[src/rtl/cond_unit_banked.sv]
// rtl/cond_unit_banked.sv - banked NZCV flag register with ARM condition evaluation and write-enable gating
module cond_unit_banked #(
    parameter int NUM_BANKS = 2,
    parameter int BANK_W    = 1,
    parameter bit NV_NEVER  = 1'b1,
    parameter bit REG_OUT   = 1'b0
) (
    input  logic              CLK,
    input  logic              Reset,
    input  logic [BANK_W-1:0] BankSel,
    input  logic              PCS,
    input  logic              RegW,
    input  logic              MemW,
    input  logic              NoWrite,
    input  logic [1:0]        FlagW,
    input  logic [3:0]        Cond,
    input  logic [3:0]        ALUFlags,
    input  logic              Stall,
    input  logic              Flush,
    input  logic              Hold,
    input  logic              FlagWrEn,
    input  logic [3:0]        FlagWrData,
    output logic              PCSrc,
    output logic              RegWrite,
    output logic              MemWrite,
    output logic              CondEx,
    output logic [3:0]        Flags,
    output logic              C
);

    logic [NUM_BANKS-1:0][3:0] r_flags;
    logic                      r_condex_lat;
    logic [31:0]               w_bank_idx;
    logic [3:0]                w_flags;
    logic                      w_n, w_z, w_c, w_v;
    logic                      w_condex_raw;
    logic                      w_condex_eff;
    logic                      w_pcsrc;
    logic                      w_regwrite;
    logic                      w_memwrite;

    // Out-of-range bank selects fall back to bank 0.
    always_comb begin
        w_bank_idx = 32'(BankSel);
        if (w_bank_idx >= 32'(NUM_BANKS)) begin
            w_bank_idx = '0;
        end
        w_flags = r_flags[0];
        for (int b = 1; b < NUM_BANKS; b++) begin
            if (w_bank_idx == 32'(b)) begin
                w_flags = r_flags[b];
            end
        end
    end

    assign {w_n, w_z, w_c, w_v} = w_flags;

    always_comb begin
        w_condex_raw = 1'b0;
        case (Cond)
            4'h0: w_condex_raw = w_z;
            4'h1: w_condex_raw = ~w_z;
            4'h2: w_condex_raw = w_c;
            4'h3: w_condex_raw = ~w_c;
            4'h4: w_condex_raw = w_n;
            4'h5: w_condex_raw = ~w_n;
            4'h6: w_condex_raw = w_v;
            4'h7: w_condex_raw = ~w_v;
            4'h8: w_condex_raw = w_c & ~w_z;
            4'h9: w_condex_raw = ~w_c | w_z;
            4'hA: w_condex_raw = (w_n == w_v);
            4'hB: w_condex_raw = (w_n != w_v);
            4'hC: w_condex_raw = ~w_z & (w_n == w_v);
            4'hD: w_condex_raw = w_z | (w_n != w_v);
            4'hE: w_condex_raw = 1'b1;
            default: w_condex_raw = ~NV_NEVER;
        endcase
    end

    assign w_condex_eff = Hold ? r_condex_lat : w_condex_raw;

    // Enables before the stall gate; the registered path holds on stall instead.
    assign w_pcsrc    = PCS  & w_condex_eff & ~Flush;
    assign w_regwrite = RegW & w_condex_eff & ~NoWrite & ~Flush;
    assign w_memwrite = MemW & w_condex_eff & ~Flush;

    always_ff @(posedge CLK or posedge Reset) begin
        if (Reset) begin
            r_flags      <= '0;
            r_condex_lat <= 1'b0;
        end else if (!Stall) begin
            if (!Hold) begin
                r_condex_lat <= w_condex_raw;
            end
            for (int b = 0; b < NUM_BANKS; b++) begin
                if (w_bank_idx == 32'(b)) begin
                    if (FlagWrEn) begin
                        r_flags[b] <= FlagWrData;
                    end else if (w_condex_eff && !Flush) begin
                        if (FlagW[1]) begin
                            r_flags[b][3:2] <= ALUFlags[3:2];
                        end
                        if (FlagW[0]) begin
                            r_flags[b][1:0] <= ALUFlags[1:0];
                        end
                    end
                end
            end
        end
    end

    generate
        if (REG_OUT) begin : g_reg_out
            logic r_pcsrc, r_regwrite, r_memwrite, r_condex;

            always_ff @(posedge CLK or posedge Reset) begin
                if (Reset) begin
                    r_pcsrc    <= 1'b0;
                    r_regwrite <= 1'b0;
                    r_memwrite <= 1'b0;
                    r_condex   <= 1'b0;
                end else if (!Stall) begin
                    r_pcsrc    <= w_pcsrc;
                    r_regwrite <= w_regwrite;
                    r_memwrite <= w_memwrite;
                    r_condex   <= w_condex_eff;
                end
            end

            assign PCSrc    = r_pcsrc;
            assign RegWrite = r_regwrite;
            assign MemWrite = r_memwrite;
            assign CondEx   = r_condex;
        end else begin : g_comb_out
            assign PCSrc    = w_pcsrc    & ~Stall & ~Reset;
            assign RegWrite = w_regwrite & ~Stall & ~Reset;
            assign MemWrite = w_memwrite & ~Stall & ~Reset;
            assign CondEx   = w_condex_eff & ~Reset;
        end
    endgenerate

    assign Flags = w_flags;
    assign C     = w_c;

endmodule

[config.mk]
export PLATFORM = ihp-sg13g2
export DESIGN_NAME = cond_unit_banked
export DESIGN_NICKNAME = d
export VERILOG_FILES = /design/src/rtl/cond_unit_banked.sv
export SDC_FILE = /design/constraint.sdc
export NUM_CORES = 1
export LEC_CHECK = 0
export BUFFER_PORTS_ARGS = -buffer_cell sg13g2_buf_2
export CAP_MARGIN = 20
export CORE_UTILIZATION = 45
export DETAILED_ROUTE_END_ITERATION = 8
export HOLD_SLACK_MARGIN = 0.12
export PLACE_DENSITY = 0.81
export SYNTH_ARGS = -nofsm -noshare
export SYNTH_HDL_FRONTEND = slang
export SYNTH_SLANG_ARGS = --single-unit
[constraint.sdc]
create_clock -name CLK -period 1.5 [get_ports CLK]
set_input_delay 0.075 -clock CLK [delete_from_list [all_inputs] [get_ports CLK]]
set_output_delay 0.075 -clock CLK [all_outputs]
set_load 0.02 [all_outputs]
# == Word-level counts from Yosys, hierarchy flattened ==
# Cells that the tools add are included.
# word_totals
ff_bits,9
elab_cells,65
# classes
n_eq_ne,16
muxes,7
bitwise,26
reduce_logical,11
# op_table
operator,n
logical NOT 32 bit,1
== test 4 bit (second input constant),7
bitwise AND 1 bit,16
== test 4 x 3 -> 1 bit (second input constant),4
AND reduction 4 bit,4
case mux 1 bit (15 select lines),1
two-way mux 4 bit,3
== test 4 x 2 -> 1 bit (second input constant),2
NOT 1 bit,8
nonzero test 2 bit,3
== test 4 x 1 -> 1 bit (second input constant),1
logical NOT 4 bit,1
two-way mux 2 bit,2
OR 1 bit,2
== test 1 bit,1
logical AND 1 bit,1
logical NOT 1 bit,1
two-way mux 1 bit,1
!= test 1 bit,1

# == Longest topological paths before layout ==
# Gate-level depths: netlist of the first run.
# depth
ltp_word,10
mapped_depth,10
ltp_nobuf,7

# == Least setup slack after synthesis of the first run ==
# OpenSTA, ideal clock, no wires.
# synth_path
path_kind,reg-to-output
startpoint,reg r_flags[3] (netlist name)
endpoint,out RegWrite
arrival_time_ns,1.361
required_time_ns,1.425
setup_slack_ns,0.064
stages_incl_launch_ff,10
path_buffers,2
cell_sequence,dfrbpq_1 xor2_1 and4_1 nor4_1 mux2_1 o21ai_1 buf_4 buf_16 nand2_2 nor4_2
# synth_between
elab_chain_cells,10
# synth_lines
item,line_no,rtl
"start, declared",31,logic [NUM_BANKS-1:0][3:0] r_flags;
"start signal, assigned by index",98,r_flags[b] <= FlagWrData;
"start signal, assigned by index",101,r_flags[b][3:2] <= ALUFlags[3:2];
"start signal, assigned by index",104,r_flags[b][1:0] <= ALUFlags[1:0];
two-way mux 4 bit *,50,if (w_bank_idx == 32'(b)) begin
!= test 1 bit or == test 1 bit (tied branches),n/a,
OR 1 bit or bitwise AND 1 bit (tied branches),"74, 73",
case mux 1 bit (15 select lines) *,60,case (Cond)
two-way mux 1 bit *,n/a,
bitwise AND 1 bit * (3 in a row),84,assign w_regwrite = RegW & w_condex_eff & ~NoWrite & ~Flush;
bitwise AND 1 bit * (2 in a row),136,assign RegWrite = w_regwrite & ~Stall & ~Reset;
"end, declared",24,"output logic RegWrite,"
# Mark *: on every way between the ends. The rest lies on a longest branch, timed or not.

# == Final worst setup path of the first run ==
# layout_path
startpoint,reg r_flags[7] (netlist name)
endpoint,out MemWrite
# layout_between
elab_chain_cells,9
# layout_lines
item,line_no,rtl
two-way mux 4 bit *,50,
!= test 1 bit or == test 1 bit (tied branches),n/a,
OR 1 bit or bitwise AND 1 bit (tied branches),"74, 73",
case mux 1 bit (15 select lines) *,60,
two-way mux 1 bit *,n/a,
bitwise AND 1 bit * (2 in a row),85,assign w_memwrite = MemW & w_condex_eff & ~Flush;
bitwise AND 1 bit * (2 in a row),137,assign MemWrite = w_memwrite & ~Stall & ~Reset;
"end, declared",25,"output logic MemWrite,"
# Marked as above.

==> results.sh, run 1 <==
export IMPL_status="complete, but fails checks"
export IMPL_failed_checks="setup timing"
export IMPL_slew_limit_headroom_pct=81.03
export IMPL_power_leakage_nw=108.1
export IMPL_firstDrtPassIters=4
export IMPL_synthDistinctLibCells=25
export IMPL_crit_path_end_kind="primary output"
export IMPL_final_common_cell="buf_2"
export IMPL_antenna_found_initial=0
export IMPL_setup_viol=12
export IMPL_maxCapViolCount=0
export IMPL_cts_root_buf="buf_2"
export IMPL_die_w_um=97.64
export IMPL_synth_area_um2=1765
export IMPL_synth_warnings=1
export IMPL_io_pins=34
export IMPL_powerDensity_nw_per_um2=376.2
export IMPL_synth_seq_cells=9
export IMPL_tritoncts="done"
export IMPL_worstSetupStartpointType="register"
export IMPL_routed_wl_mm=4.089
export IMPL_synthCells=124
export IMPL_cts_path_max_buffers=2
export IMPL_final_cell_mix="buf_2 (39), buf_1 (17), nor2_1 (13)"
export IMPL_fin_nets=201
export IMPL_r2r_end="r_flags[5]"
export IMPL_dp_hpwl_mm=3.241
export IMPL_grt_pass1_wl_mm=6.516
export IMPL_crit_fanout=4
export IMPL_clk_latency_ns=0.16
export IMPL_ys_seq_area_share_pct=24.97
export IMPL_avgRoutedWirePerCell_um=23.37
export IMPL_die_area_um2=9533
export IMPL_taps=0
export IMPL_fmax_mhz=630.5
export IMPL_cp_endpoint="MemWrite"
export IMPL_vias=1033
export IMPL_worst_ir_drop_vdd_mv=3.443
export IMPL_reg2reg_setup_slack_ns=-0.06
export IMPL_syn_avg_cell_area_um2=14.24
export IMPL_first_global_vias=1025
export IMPL_reg2reg_from="r_flags[7]"
export IMPL_die_h_um=97.64
export IMPL_grt_overflow_total=0
export IMPL_drt_iter0_drc=122
export IMPL_criticalPathCategory="register to primary output"
export IMPL_period_share_pct=105.7
export IMPL_route_detailed_drc=0
export IMPL_fin_util_pct=58.77
export IMPL_rsz0062_at_grt="yes"
export IMPL_drive_above_1_share_pct=32.57
export IMPL_area_growth_pct=24.67
export IMPL_final_antenna_net_count=0
export IMPL_cts_num_sinks=9
export IMPL_numCtsBuffers=3
export IMPL_yosysTopAreaCell="dfrbpq_1"
export IMPL_crit_path_start="r_flags[7]"
export IMPL_netlist_top_cells_area="dfrbpq_1 (25%), mux2_1 (10%), and4_1 (8.2%)"
export IMPL_synth_nets=149
export IMPL_grtUsageTotal_pct=6.122
export IMPL_routabilityCongestion=0.5122
export IMPL_drv_slew=0
export IMPL_grt_max_degree=9
export IMPL_start_util_pct=47.14
export IMPL_rows=16
export IMPL_setup_slack_ns=-0.08615
export IMPL_avgViaCountPerCell=5.903
export IMPL_diodes=0
export IMPL_hp_class="input port to async pin"
export IMPL_drv_fanout=0
export IMPL_worst_endpoint_arrival_ns=1.51
export IMPL_port_buffers=33
export IMPL_r2r_cells=11
export IMPL_min_period_ns=1.586
export IMPL_fin_skew_ns=0.007053
export IMPL_cts_clk_slew_worst_paths_ns=0.06
export IMPL_hold_viol=0
export IMPL_holdWs_ns=0.1361
export IMPL_htree_levels=1
export IMPL_netlist_area_leader_share_pct=24.97
export IMPL_worst_slew_pin_slew_ns=0.4756
export IMPL_core_um2=3745
export IMPL_critPathRequiredTime_ns=1.42
## worst min path at each step
stage          start           end  cells past startpoint
6_report       Reset  r_condex_lat                      2
5_1_grt        Reset  r_condex_lat                      2
4_1_cts        Reset  r_condex_lat                      2
3_5_place_dp   Reset  r_condex_lat                      2
3_3_place_gp   Reset  r_condex_lat                      2
2_1_floorplan  Flush      MemWrite                      1
## repair_timing
action / 4_1_cts / 5_1_grt
hold buffers: 0 / 0
gates resized for setup: 5 / 11
pin swaps: 6 / 7
endpoints found under the setup margin: 4 / 12
setup buffers: 7 / 3
## critical path: stages, from the launching register on
cell and delay (ns):
dfrbpq_2 0.20, xor2_1 0.11, and4_1 0.10, nor4_2 0.16, mux2_1 0.21, o21ai_1 0.10
buf_2 0.10, nand2_2 0.09, nor4_2 0.13, buf_2 0.14
## stage by stage
step	total power, mW	cells	TNS [ns]	worst slack (ns)	area, um^2
finish	0.8280	175	-0.5962	-0.08615	2201
global route	0.8785	175	-1.628	-0.2168	2201
CTS	0.7992	173	-0.04549	-0.04549	2121
detailed placement	0.6901	162	0	0.03609	2019
global placement	0.6775	162	0	0.09490	2019
floorplan	0.6063	124	0	0.06375	1765
## area by class of cell
cell class / count / area [um^2]
Clock buffer: 3 / 27.22
Clock inverter: 1 / 5.443
Fill cell: 214 / 1544
Inverter: 9 / 50.80
Multi-Input combinational cell: 97 / 1150
Sequential cell: 9 / 446.3
Timing Repair Buffer: 56 / 520.7
## cells in the mapped netlist (all sizes together)
cell type / count
mux2: 10
and4: 10
dfrbpq: 9
nor2b: 6
buf: 9
nand2: 5
or2: 8
nor3: 10
nor4: 4
nand3b: 4
mux4: 1
nor2: 13
inv: 9
nand2b: 1
a21oi: 9
a22oi: 1
xor2: 3
o21ai: 12
## state kept, by name, summed over array words and instances (netlist names)
register and cells:
r_flags 8, r_condex_lat 1
## power breakdown
part / switching, mW / total [mW] / internal (mW)
clock: 0.0495 / 0.0912 / 0.0416
sequential: 0.0228 / 0.404 / 0.381
combinational: 0.162 / 0.333 / 0.171
total: 0.234 / 0.828 / 0.594
## routing by layer
metal | global-route usage, % | part of all wire (%) | routed length, um | vias to the layer above
Metal1 | - | - | - | 547
Metal2 | 18.31 | 58 | 2392 | 450
Metal3 | 7.656 | 38 | 1535 | 36
Metal4 | 0 | 3.9 | 161 | 0
Metal5 | 0 | 0 | 0 | -
## cell families after synthesis
family          count (synthesis)  share of synthesized area [%]
buf+inv                        18                          12.13
compound gates                 22                          11.71
simple gates                   61                          36.28
xor+xnor                        3                          2.467
mux                            11                          12.44
flops                           9                          24.97
No activity file was read; power rests on OpenSTA's default activity.
==> run 2: changes to the inputs <==
--- a/config.mk
+++ b/config.mk
@@ -5,12 +5,12 @@
 export SDC_FILE = /design/constraint.sdc
 export NUM_CORES = 1
 export LEC_CHECK = 0
-export BUFFER_PORTS_ARGS = -buffer_cell sg13g2_buf_2
 export CAP_MARGIN = 20
 export CORE_UTILIZATION = 45
 export DETAILED_ROUTE_END_ITERATION = 8
+export DONT_BUFFER_PORTS = 1
 export HOLD_SLACK_MARGIN = 0.12
-export PLACE_DENSITY = 0.81
+export PLACE_DENSITY = 0.71
 export SYNTH_ARGS = -nofsm -noshare
 export SYNTH_HDL_FRONTEND = slang
 export SYNTH_SLANG_ARGS = --single-unit
==> run 2 against run 1 <==
  * The run still ends with setup timing unresolved
  * Highest routed layer unchanged
  * Largest cell class unchanged
  * Critical path type unchanged
  * Clock power up 1%
  * Final cell count decreased by 9.7%
  * Sequential power up 1%
  * Maximum frequency grew 1.0%
  * Die area unchanged
  * Cell area decreased by 6.7%
  * Register-to-register slack barely moved
  * Worst hold slack got worse by 0.016 ns
  * Count of clock-buffer cells in the layout stayed put
  * Clock skew is 0.0012 ns lower
==> results.sh, run 2 (synthesized netlist as in run 1, its figures left out) <==
export IMPL_cts_path_max_buffers=2
export IMPL_setup_slack_ns=-0.06984
export IMPL_fin_util_pct=54.85
export IMPL_hp_class="input port to register"
export IMPL_crit_fanout=3
export IMPL_setup_viol=4
export IMPL_drv_fanout=0
export IMPL_die_area_um2=9533
export IMPL_htree_levels=1
export IMPL_drv_slew=0
export IMPL_status="complete, but fails checks"
export IMPL_cts_num_sinks=9
export IMPL_reg_top3="r_flags x8, r_condex_lat x1"
export IMPL_antenna_found_initial=0
export IMPL_powerDensity_nw_per_um2=390.1
export IMPL_crit_path_start="r_flags[7]"
export IMPL_routed_wl_mm=4.020
export IMPL_taps=0
export IMPL_diodes=0
export IMPL_core_um2=3745
export IMPL_failed_checks="setup timing"
export IMPL_die_w_um=97.64
export IMPL_worst_ir_drop_vdd_mv=2.199
export IMPL_metal4_length_um=265
export IMPL_vias=1036
export IMPL_die_h_um=97.64
export IMPL_final_cell_mix="buf_1 (29), nor2_1 (13), o21ai_1 (12)"
export IMPL_worstSetupStartpointType="register"
export IMPL_slew_limit_headroom_pct=80.73
export IMPL_hold_viol=0
export IMPL_first_global_vias=905
export IMPL_cts_root_buf="buf_2"
export IMPL_min_period_ns=1.570
export IMPL_dp_slack_ns=-0.04850
export IMPL_fmax_mhz=637.0
export IMPL_avgRoutedWirePerCell_um=25.44
export IMPL_port_buffers=0
export IMPL_largest_reg_flops=8
export IMPL_start_util_pct=47.14
export IMPL_fin_skew_ns=0.005865
export IMPL_drt_metal2_wl_mm=2.227
export IMPL_clk_latency_ns=0.16
export IMPL_critPathRequiredTime_ns=1.42
export IMPL_period_share_pct=104.7
export IMPL_crit_path_end_kind="primary output"
export IMPL_routabilityCongestion=0.4876
export IMPL_worst_slew_pin_slew_ns=0.4833
export IMPL_criticalPathCategory="register to primary output"
export IMPL_rsz0062_at_grt="yes"
export IMPL_fin_nets=184
export IMPL_grt_max_degree=16
export IMPL_rows=16
export IMPL_regMostFlops="r_flags"
export IMPL_worst_endpoint_arrival_ns=1.49
export IMPL_grt_overflow_total=0
export IMPL_final_antenna_net_count=0
export IMPL_avgViaCountPerCell=6.557
export IMPL_dp_hpwl_mm=2.928
export IMPL_placed_area_um2=1696
export IMPL_drive_above_1_share_pct=15.82
export IMPL_fin_total_pwr_mw=0.8012
export IMPL_dr_wl_metal3_mm=1.526
export IMPL_cts_clk_slew_worst_paths_ns=0.06
export IMPL_firstDrtPassIters=4
export IMPL_route_detailed_drc=0
export IMPL_drt_iter0_drc=118
export IMPL_reg2reg_from="r_flags[7]"
export IMPL_maxCapViolCount=0
export IMPL_area_growth_pct=16.34
export IMPL_power_leakage_nw=113.6
export IMPL_min_from="FlagWrEn"
export IMPL_final_area_um2=2054
export IMPL_grt_pass1_wl_mm=6.084
export IMPL_final_common_cell="buf_1"
export IMPL_grtUsageTotal_pct=5.796
export IMPL_tritoncts="done"
export IMPL_io_pins=34
export IMPL_numCtsBuffers=3
## run 2: cell type report
cell class	instances	area (um^2)
clock inverter	1	5.443
inverter	9	48.99
fill	226	1691
multi-input combinational	97	1149
clock buffer	3	27.22
sequential	9	451.8
timing repair buffer	39	372.0
## run 2: per-stage QoR
stage | std cells | hold WS, ns | setup TNS, ns
after floorplan | 124 | 0.1917 | 0
after global routing | 158 | 0.1266 | -1.697
after global placement | 128 | 0.1991 | 0
after CTS | 144 | 0.1200 | -0.1282
after detailed placement | 128 | 0.1982 | -0.1403
final | 158 | 0.1204 | -0.2263
## run 2: per-layer routing
metal   share of wire [%]  vias to the layer above  GRT usage (%)
Metal5                  0                        -              0
Metal4                6.6                        0         0.3682
Metal3                 38                       59          7.618
Metal2                 55                      466          16.47
Metal1                  -                      511              -
## run 2: critical path, cell delays in order (launching register included)
cell,delay [ns]
dfrbpq_2,0.21
xor2_1,0.10
and4_1,0.10
nor4_2,0.16
mux2_1,0.22
o21ai_1,0.09
buf_2,0.10
nand2_2,0.06
buf_4,0.09
nor4_2,0.21
## run 2: final timing paths
check	end	slack [ns]	depth (start not counted)
worst max-delay path	MemWrite	-0.07	9
worst min-delay path	r_flags[0]	0.12	3
worst max register to register	r_condex_lat	-0.06	14
worst min register to register	r_condex_lat	0.32	2
max in group asynchronous	r_flags[2]	0.72	3
min in group asynchronous	r_condex_lat	0.49	2
## run 2: report_power, final
| part | switching [mW] | total, mW | internal [mW] |
|---|---|---|---|
| clock network | 0.0507 | 0.0924 | 0.0417 |
| registers | 0.0238 | 0.408 | 0.384 |
| logic | 0.144 | 0.300 | 0.157 |
## run 2: what timing repair did
action,in CTS,in global routing
setup buffers,7,14
pin swaps,4,7
gates resized for setup,7,9
hold buffers,5,0
setup endpoints to repair,11,12
endpoints found under the hold margin,5,0
==> run 3: changes to the inputs <==
--- a/config.mk
+++ b/config.mk
@@ -6,11 +6,13 @@
 export NUM_CORES = 1
 export LEC_CHECK = 0
 export CAP_MARGIN = 20
+export CORE_MARGIN = 18
 export CORE_UTILIZATION = 45
 export DETAILED_ROUTE_END_ITERATION = 8
 export DONT_BUFFER_PORTS = 1
 export HOLD_SLACK_MARGIN = 0.12
 export PLACE_DENSITY = 0.71
+export RECOVER_POWER = 100
 export SYNTH_ARGS = -nofsm -noshare
 export SYNTH_HDL_FRONTEND = slang
 export SYNTH_SLANG_ARGS = --single-unit
==> run 3 against run 2 <==
  * The run still ends with setup timing unresolved
  * Register-to-register slack lost 0.03 ns
  * Cell area grew 1.1%
  * Via count shrank 5.0%
==> results.sh, run 3 (synthesized netlist as in run 1, its figures left out) <==
export IMPL_start_util_pct=47.14
export IMPL_setup_viol=10
export IMPL_regMostFlops="r_flags"
export IMPL_min_from="FlagWrEn"
export IMPL_tns_ns=-0.4373
export IMPL_fmax_mhz=618.8
export IMPL_critPathRequiredTime_ns=1.42
export IMPL_multi_input_comb_area_um2=1165
export IMPL_cpMaxStageDelayCell="nor4_2"
export IMPL_routabilityCongestion=0.4989
export IMPL_max_stage_delay_ns=0.25
export IMPL_tritoncts="done"
export IMPL_grt_max_degree=16
export IMPL_failed_checks="setup timing"
export IMPL_worst_slew_pin_slew_ns=0.5093
export IMPL_period_share_pct=107.7
export IMPL_rsz0062_at_grt="yes"
export IMPL_worst_ir_drop_vdd_mv=1.288
export IMPL_fin_nets=177
export IMPL_r2r_end="r_condex_lat"
export IMPL_fin_skew_ns=0.006459
export IMPL_whs_endpoint="r_flags[3]"
export IMPL_hp_class="input port to register"
export IMPL_worstSetupStartpointType="register"
export IMPL_setup_slack_ns=-0.1160
export IMPL_slew_limit_headroom_pct=79.69
export IMPL_crit_path_end_kind="primary output"
export IMPL_cts_clk_slew_worst_paths_ns=0.06
export IMPL_cts_path_max_buffers=2
export IMPL_antenna_found_initial=0
export IMPL_reg2reg_from="r_flags[7]"
export IMPL_drv_slew=0
export IMPL_die_area_um2=9729
export IMPL_routed_wl_mm=3.981
export IMPL_io_pins=34
export IMPL_cts_root_buf="buf_2"
export IMPL_clk_latency_ns=0.16
export IMPL_rows=16
export IMPL_metal4_length_um=188
export IMPL_r2r_cells=14
export IMPL_hold_viol=0
export IMPL_firstDrtPassIters=4
export IMPL_seq_area_um2=450.0
export IMPL_largest_reg_flops=8
export IMPL_avgRoutedWirePerCell_um=26.36
export IMPL_die_w_um=98.64
export IMPL_final_cell_mix="buf_1 (20), nor2_1 (12), o21ai_1 (12)"
export IMPL_powerDensity_nw_per_um2=391.6
export IMPL_min_period_ns=1.616
export IMPL_top_layer_used="Metal5"
export IMPL_status="complete, but fails checks"
export IMPL_drt_iter0_drc=99
export IMPL_htree_levels=1
export IMPL_crit_top_cell="nor4_2"
export IMPL_min_path_cells=3
export IMPL_taps=0
export IMPL_port_buffers=0
export IMPL_diodes=0
export IMPL_crit_fanout=4
export IMPL_route_detailed_drc=0
export IMPL_reg2reg_setup_slack_ns=-0.09
export IMPL_maxCapViolCount=0
export IMPL_cts_num_sinks=9
export IMPL_drv_fanout=0
export IMPL_grt_pass1_wl_mm=5.846
export IMPL_grtUsageTotal_pct=5.526
export IMPL_worst_endpoint_arrival_ns=1.54
export IMPL_fill_cells=224
export IMPL_vias=984
export IMPL_drive_above_1_share_pct=19.21
export IMPL_first_global_vias=896
export IMPL_power_leakage_nw=113.8
export IMPL_numCtsBuffers=3
export IMPL_criticalPathCategory="register to primary output"
export IMPL_dp_slack_ns=0.006531
export IMPL_final_common_cell="buf_1"
export IMPL_core_um2=3745
export IMPL_avgViaCountPerCell=6.517
export IMPL_grt_overflow_total=0
export IMPL_final_antenna_net_count=0
export IMPL_drt_metal2_wl_mm=2.232
export IMPL_reg_top3="r_flags x8, r_condex_lat x1"
export IMPL_path_cells="xor2_1 > and4_1 > nor4_2 > mux2_1 > o21ai_1 > buf_1 > nand2_2 > nor4_2"
export IMPL_area_growth_pct=17.57
export IMPL_dp_hpwl_mm=2.850
export IMPL_dr_wl_metal3_mm=1.545
export IMPL_die_h_um=98.64
## run 3: worst max-delay path by stage
stage	slack (ns)	end	from
final	-0.12	RegWrite	r_flags[3]
after detailed placement	0.007	r_flags[2]	r_flags[3]
after global routing	-0.19	RegWrite	r_flags[3]
after CTS	-0.08	RegWrite	r_flags[7]
after global placement	0.05	r_flags[2]	r_flags[3]
after floorplan	0.06	RegWrite	r_flags[3]
## run 3: metal layers
layer	GRT usage (%)	up-vias
Metal2	15.89	448
Metal5	0	-
Metal3	7.355	37
Metal4	0	2
Metal1	-	497
## run 3: power breakdown
group          total, mW  switching [mW]  internal, mW
registers          0.407          0.0230         0.384
logic              0.315           0.148         0.167
clock network     0.0907          0.0490        0.0416
total              0.813           0.220         0.593
## run 3: worst max-delay path, delay by kind of cell, from the launching register on
kind	cells	cell delay, ns
buffers and inverters	1	0.11
multiplexers	1	0.21
AO/OA/AOI/OAI	1	0.12
flip-flops	1	0.20
AND/OR/NAND/NOR	4	0.63
XOR/XNOR	1	0.11
## run 3: final cells by class
type                       instances  area share (%)
inverter                           9           2.448
clock inverter                     1          0.2622
multi-input combinational         97           56.12
timing repair buffer              32           18.18
sequential                         9           21.68
clock buffer                       3           1.311
## run 3: metrics by stage
stage	area [um^2]	power (mW)	std cells	hold WS [ns]	utilization [%]
detailed placement	1716	0.6395	128	0.1990	45.83
CTS	1880	0.7479	140	0.1213	50.19
global placement	1716	0.6316	128	0.1992	45.83
finish	2076	0.8128	151	0.1253	55.43
global route	2076	0.8561	151	0.1265	55.43
floorplan	1765	0.6063	124	0.1917	-
## run 3: repair_timing
| item | in CTS | in global routing |
|---|---|---|
| gates cloned | 0 | 0 |
| gates resized for setup | 4 | 17 |
| hold endpoints to repair | 6 | 1 |
| setup buffers | 3 | 11 |
| pin swaps | 4 | 5 |
| hold buffers | 5 | 1 |
| endpoints found under the setup margin | 8 | 12 |
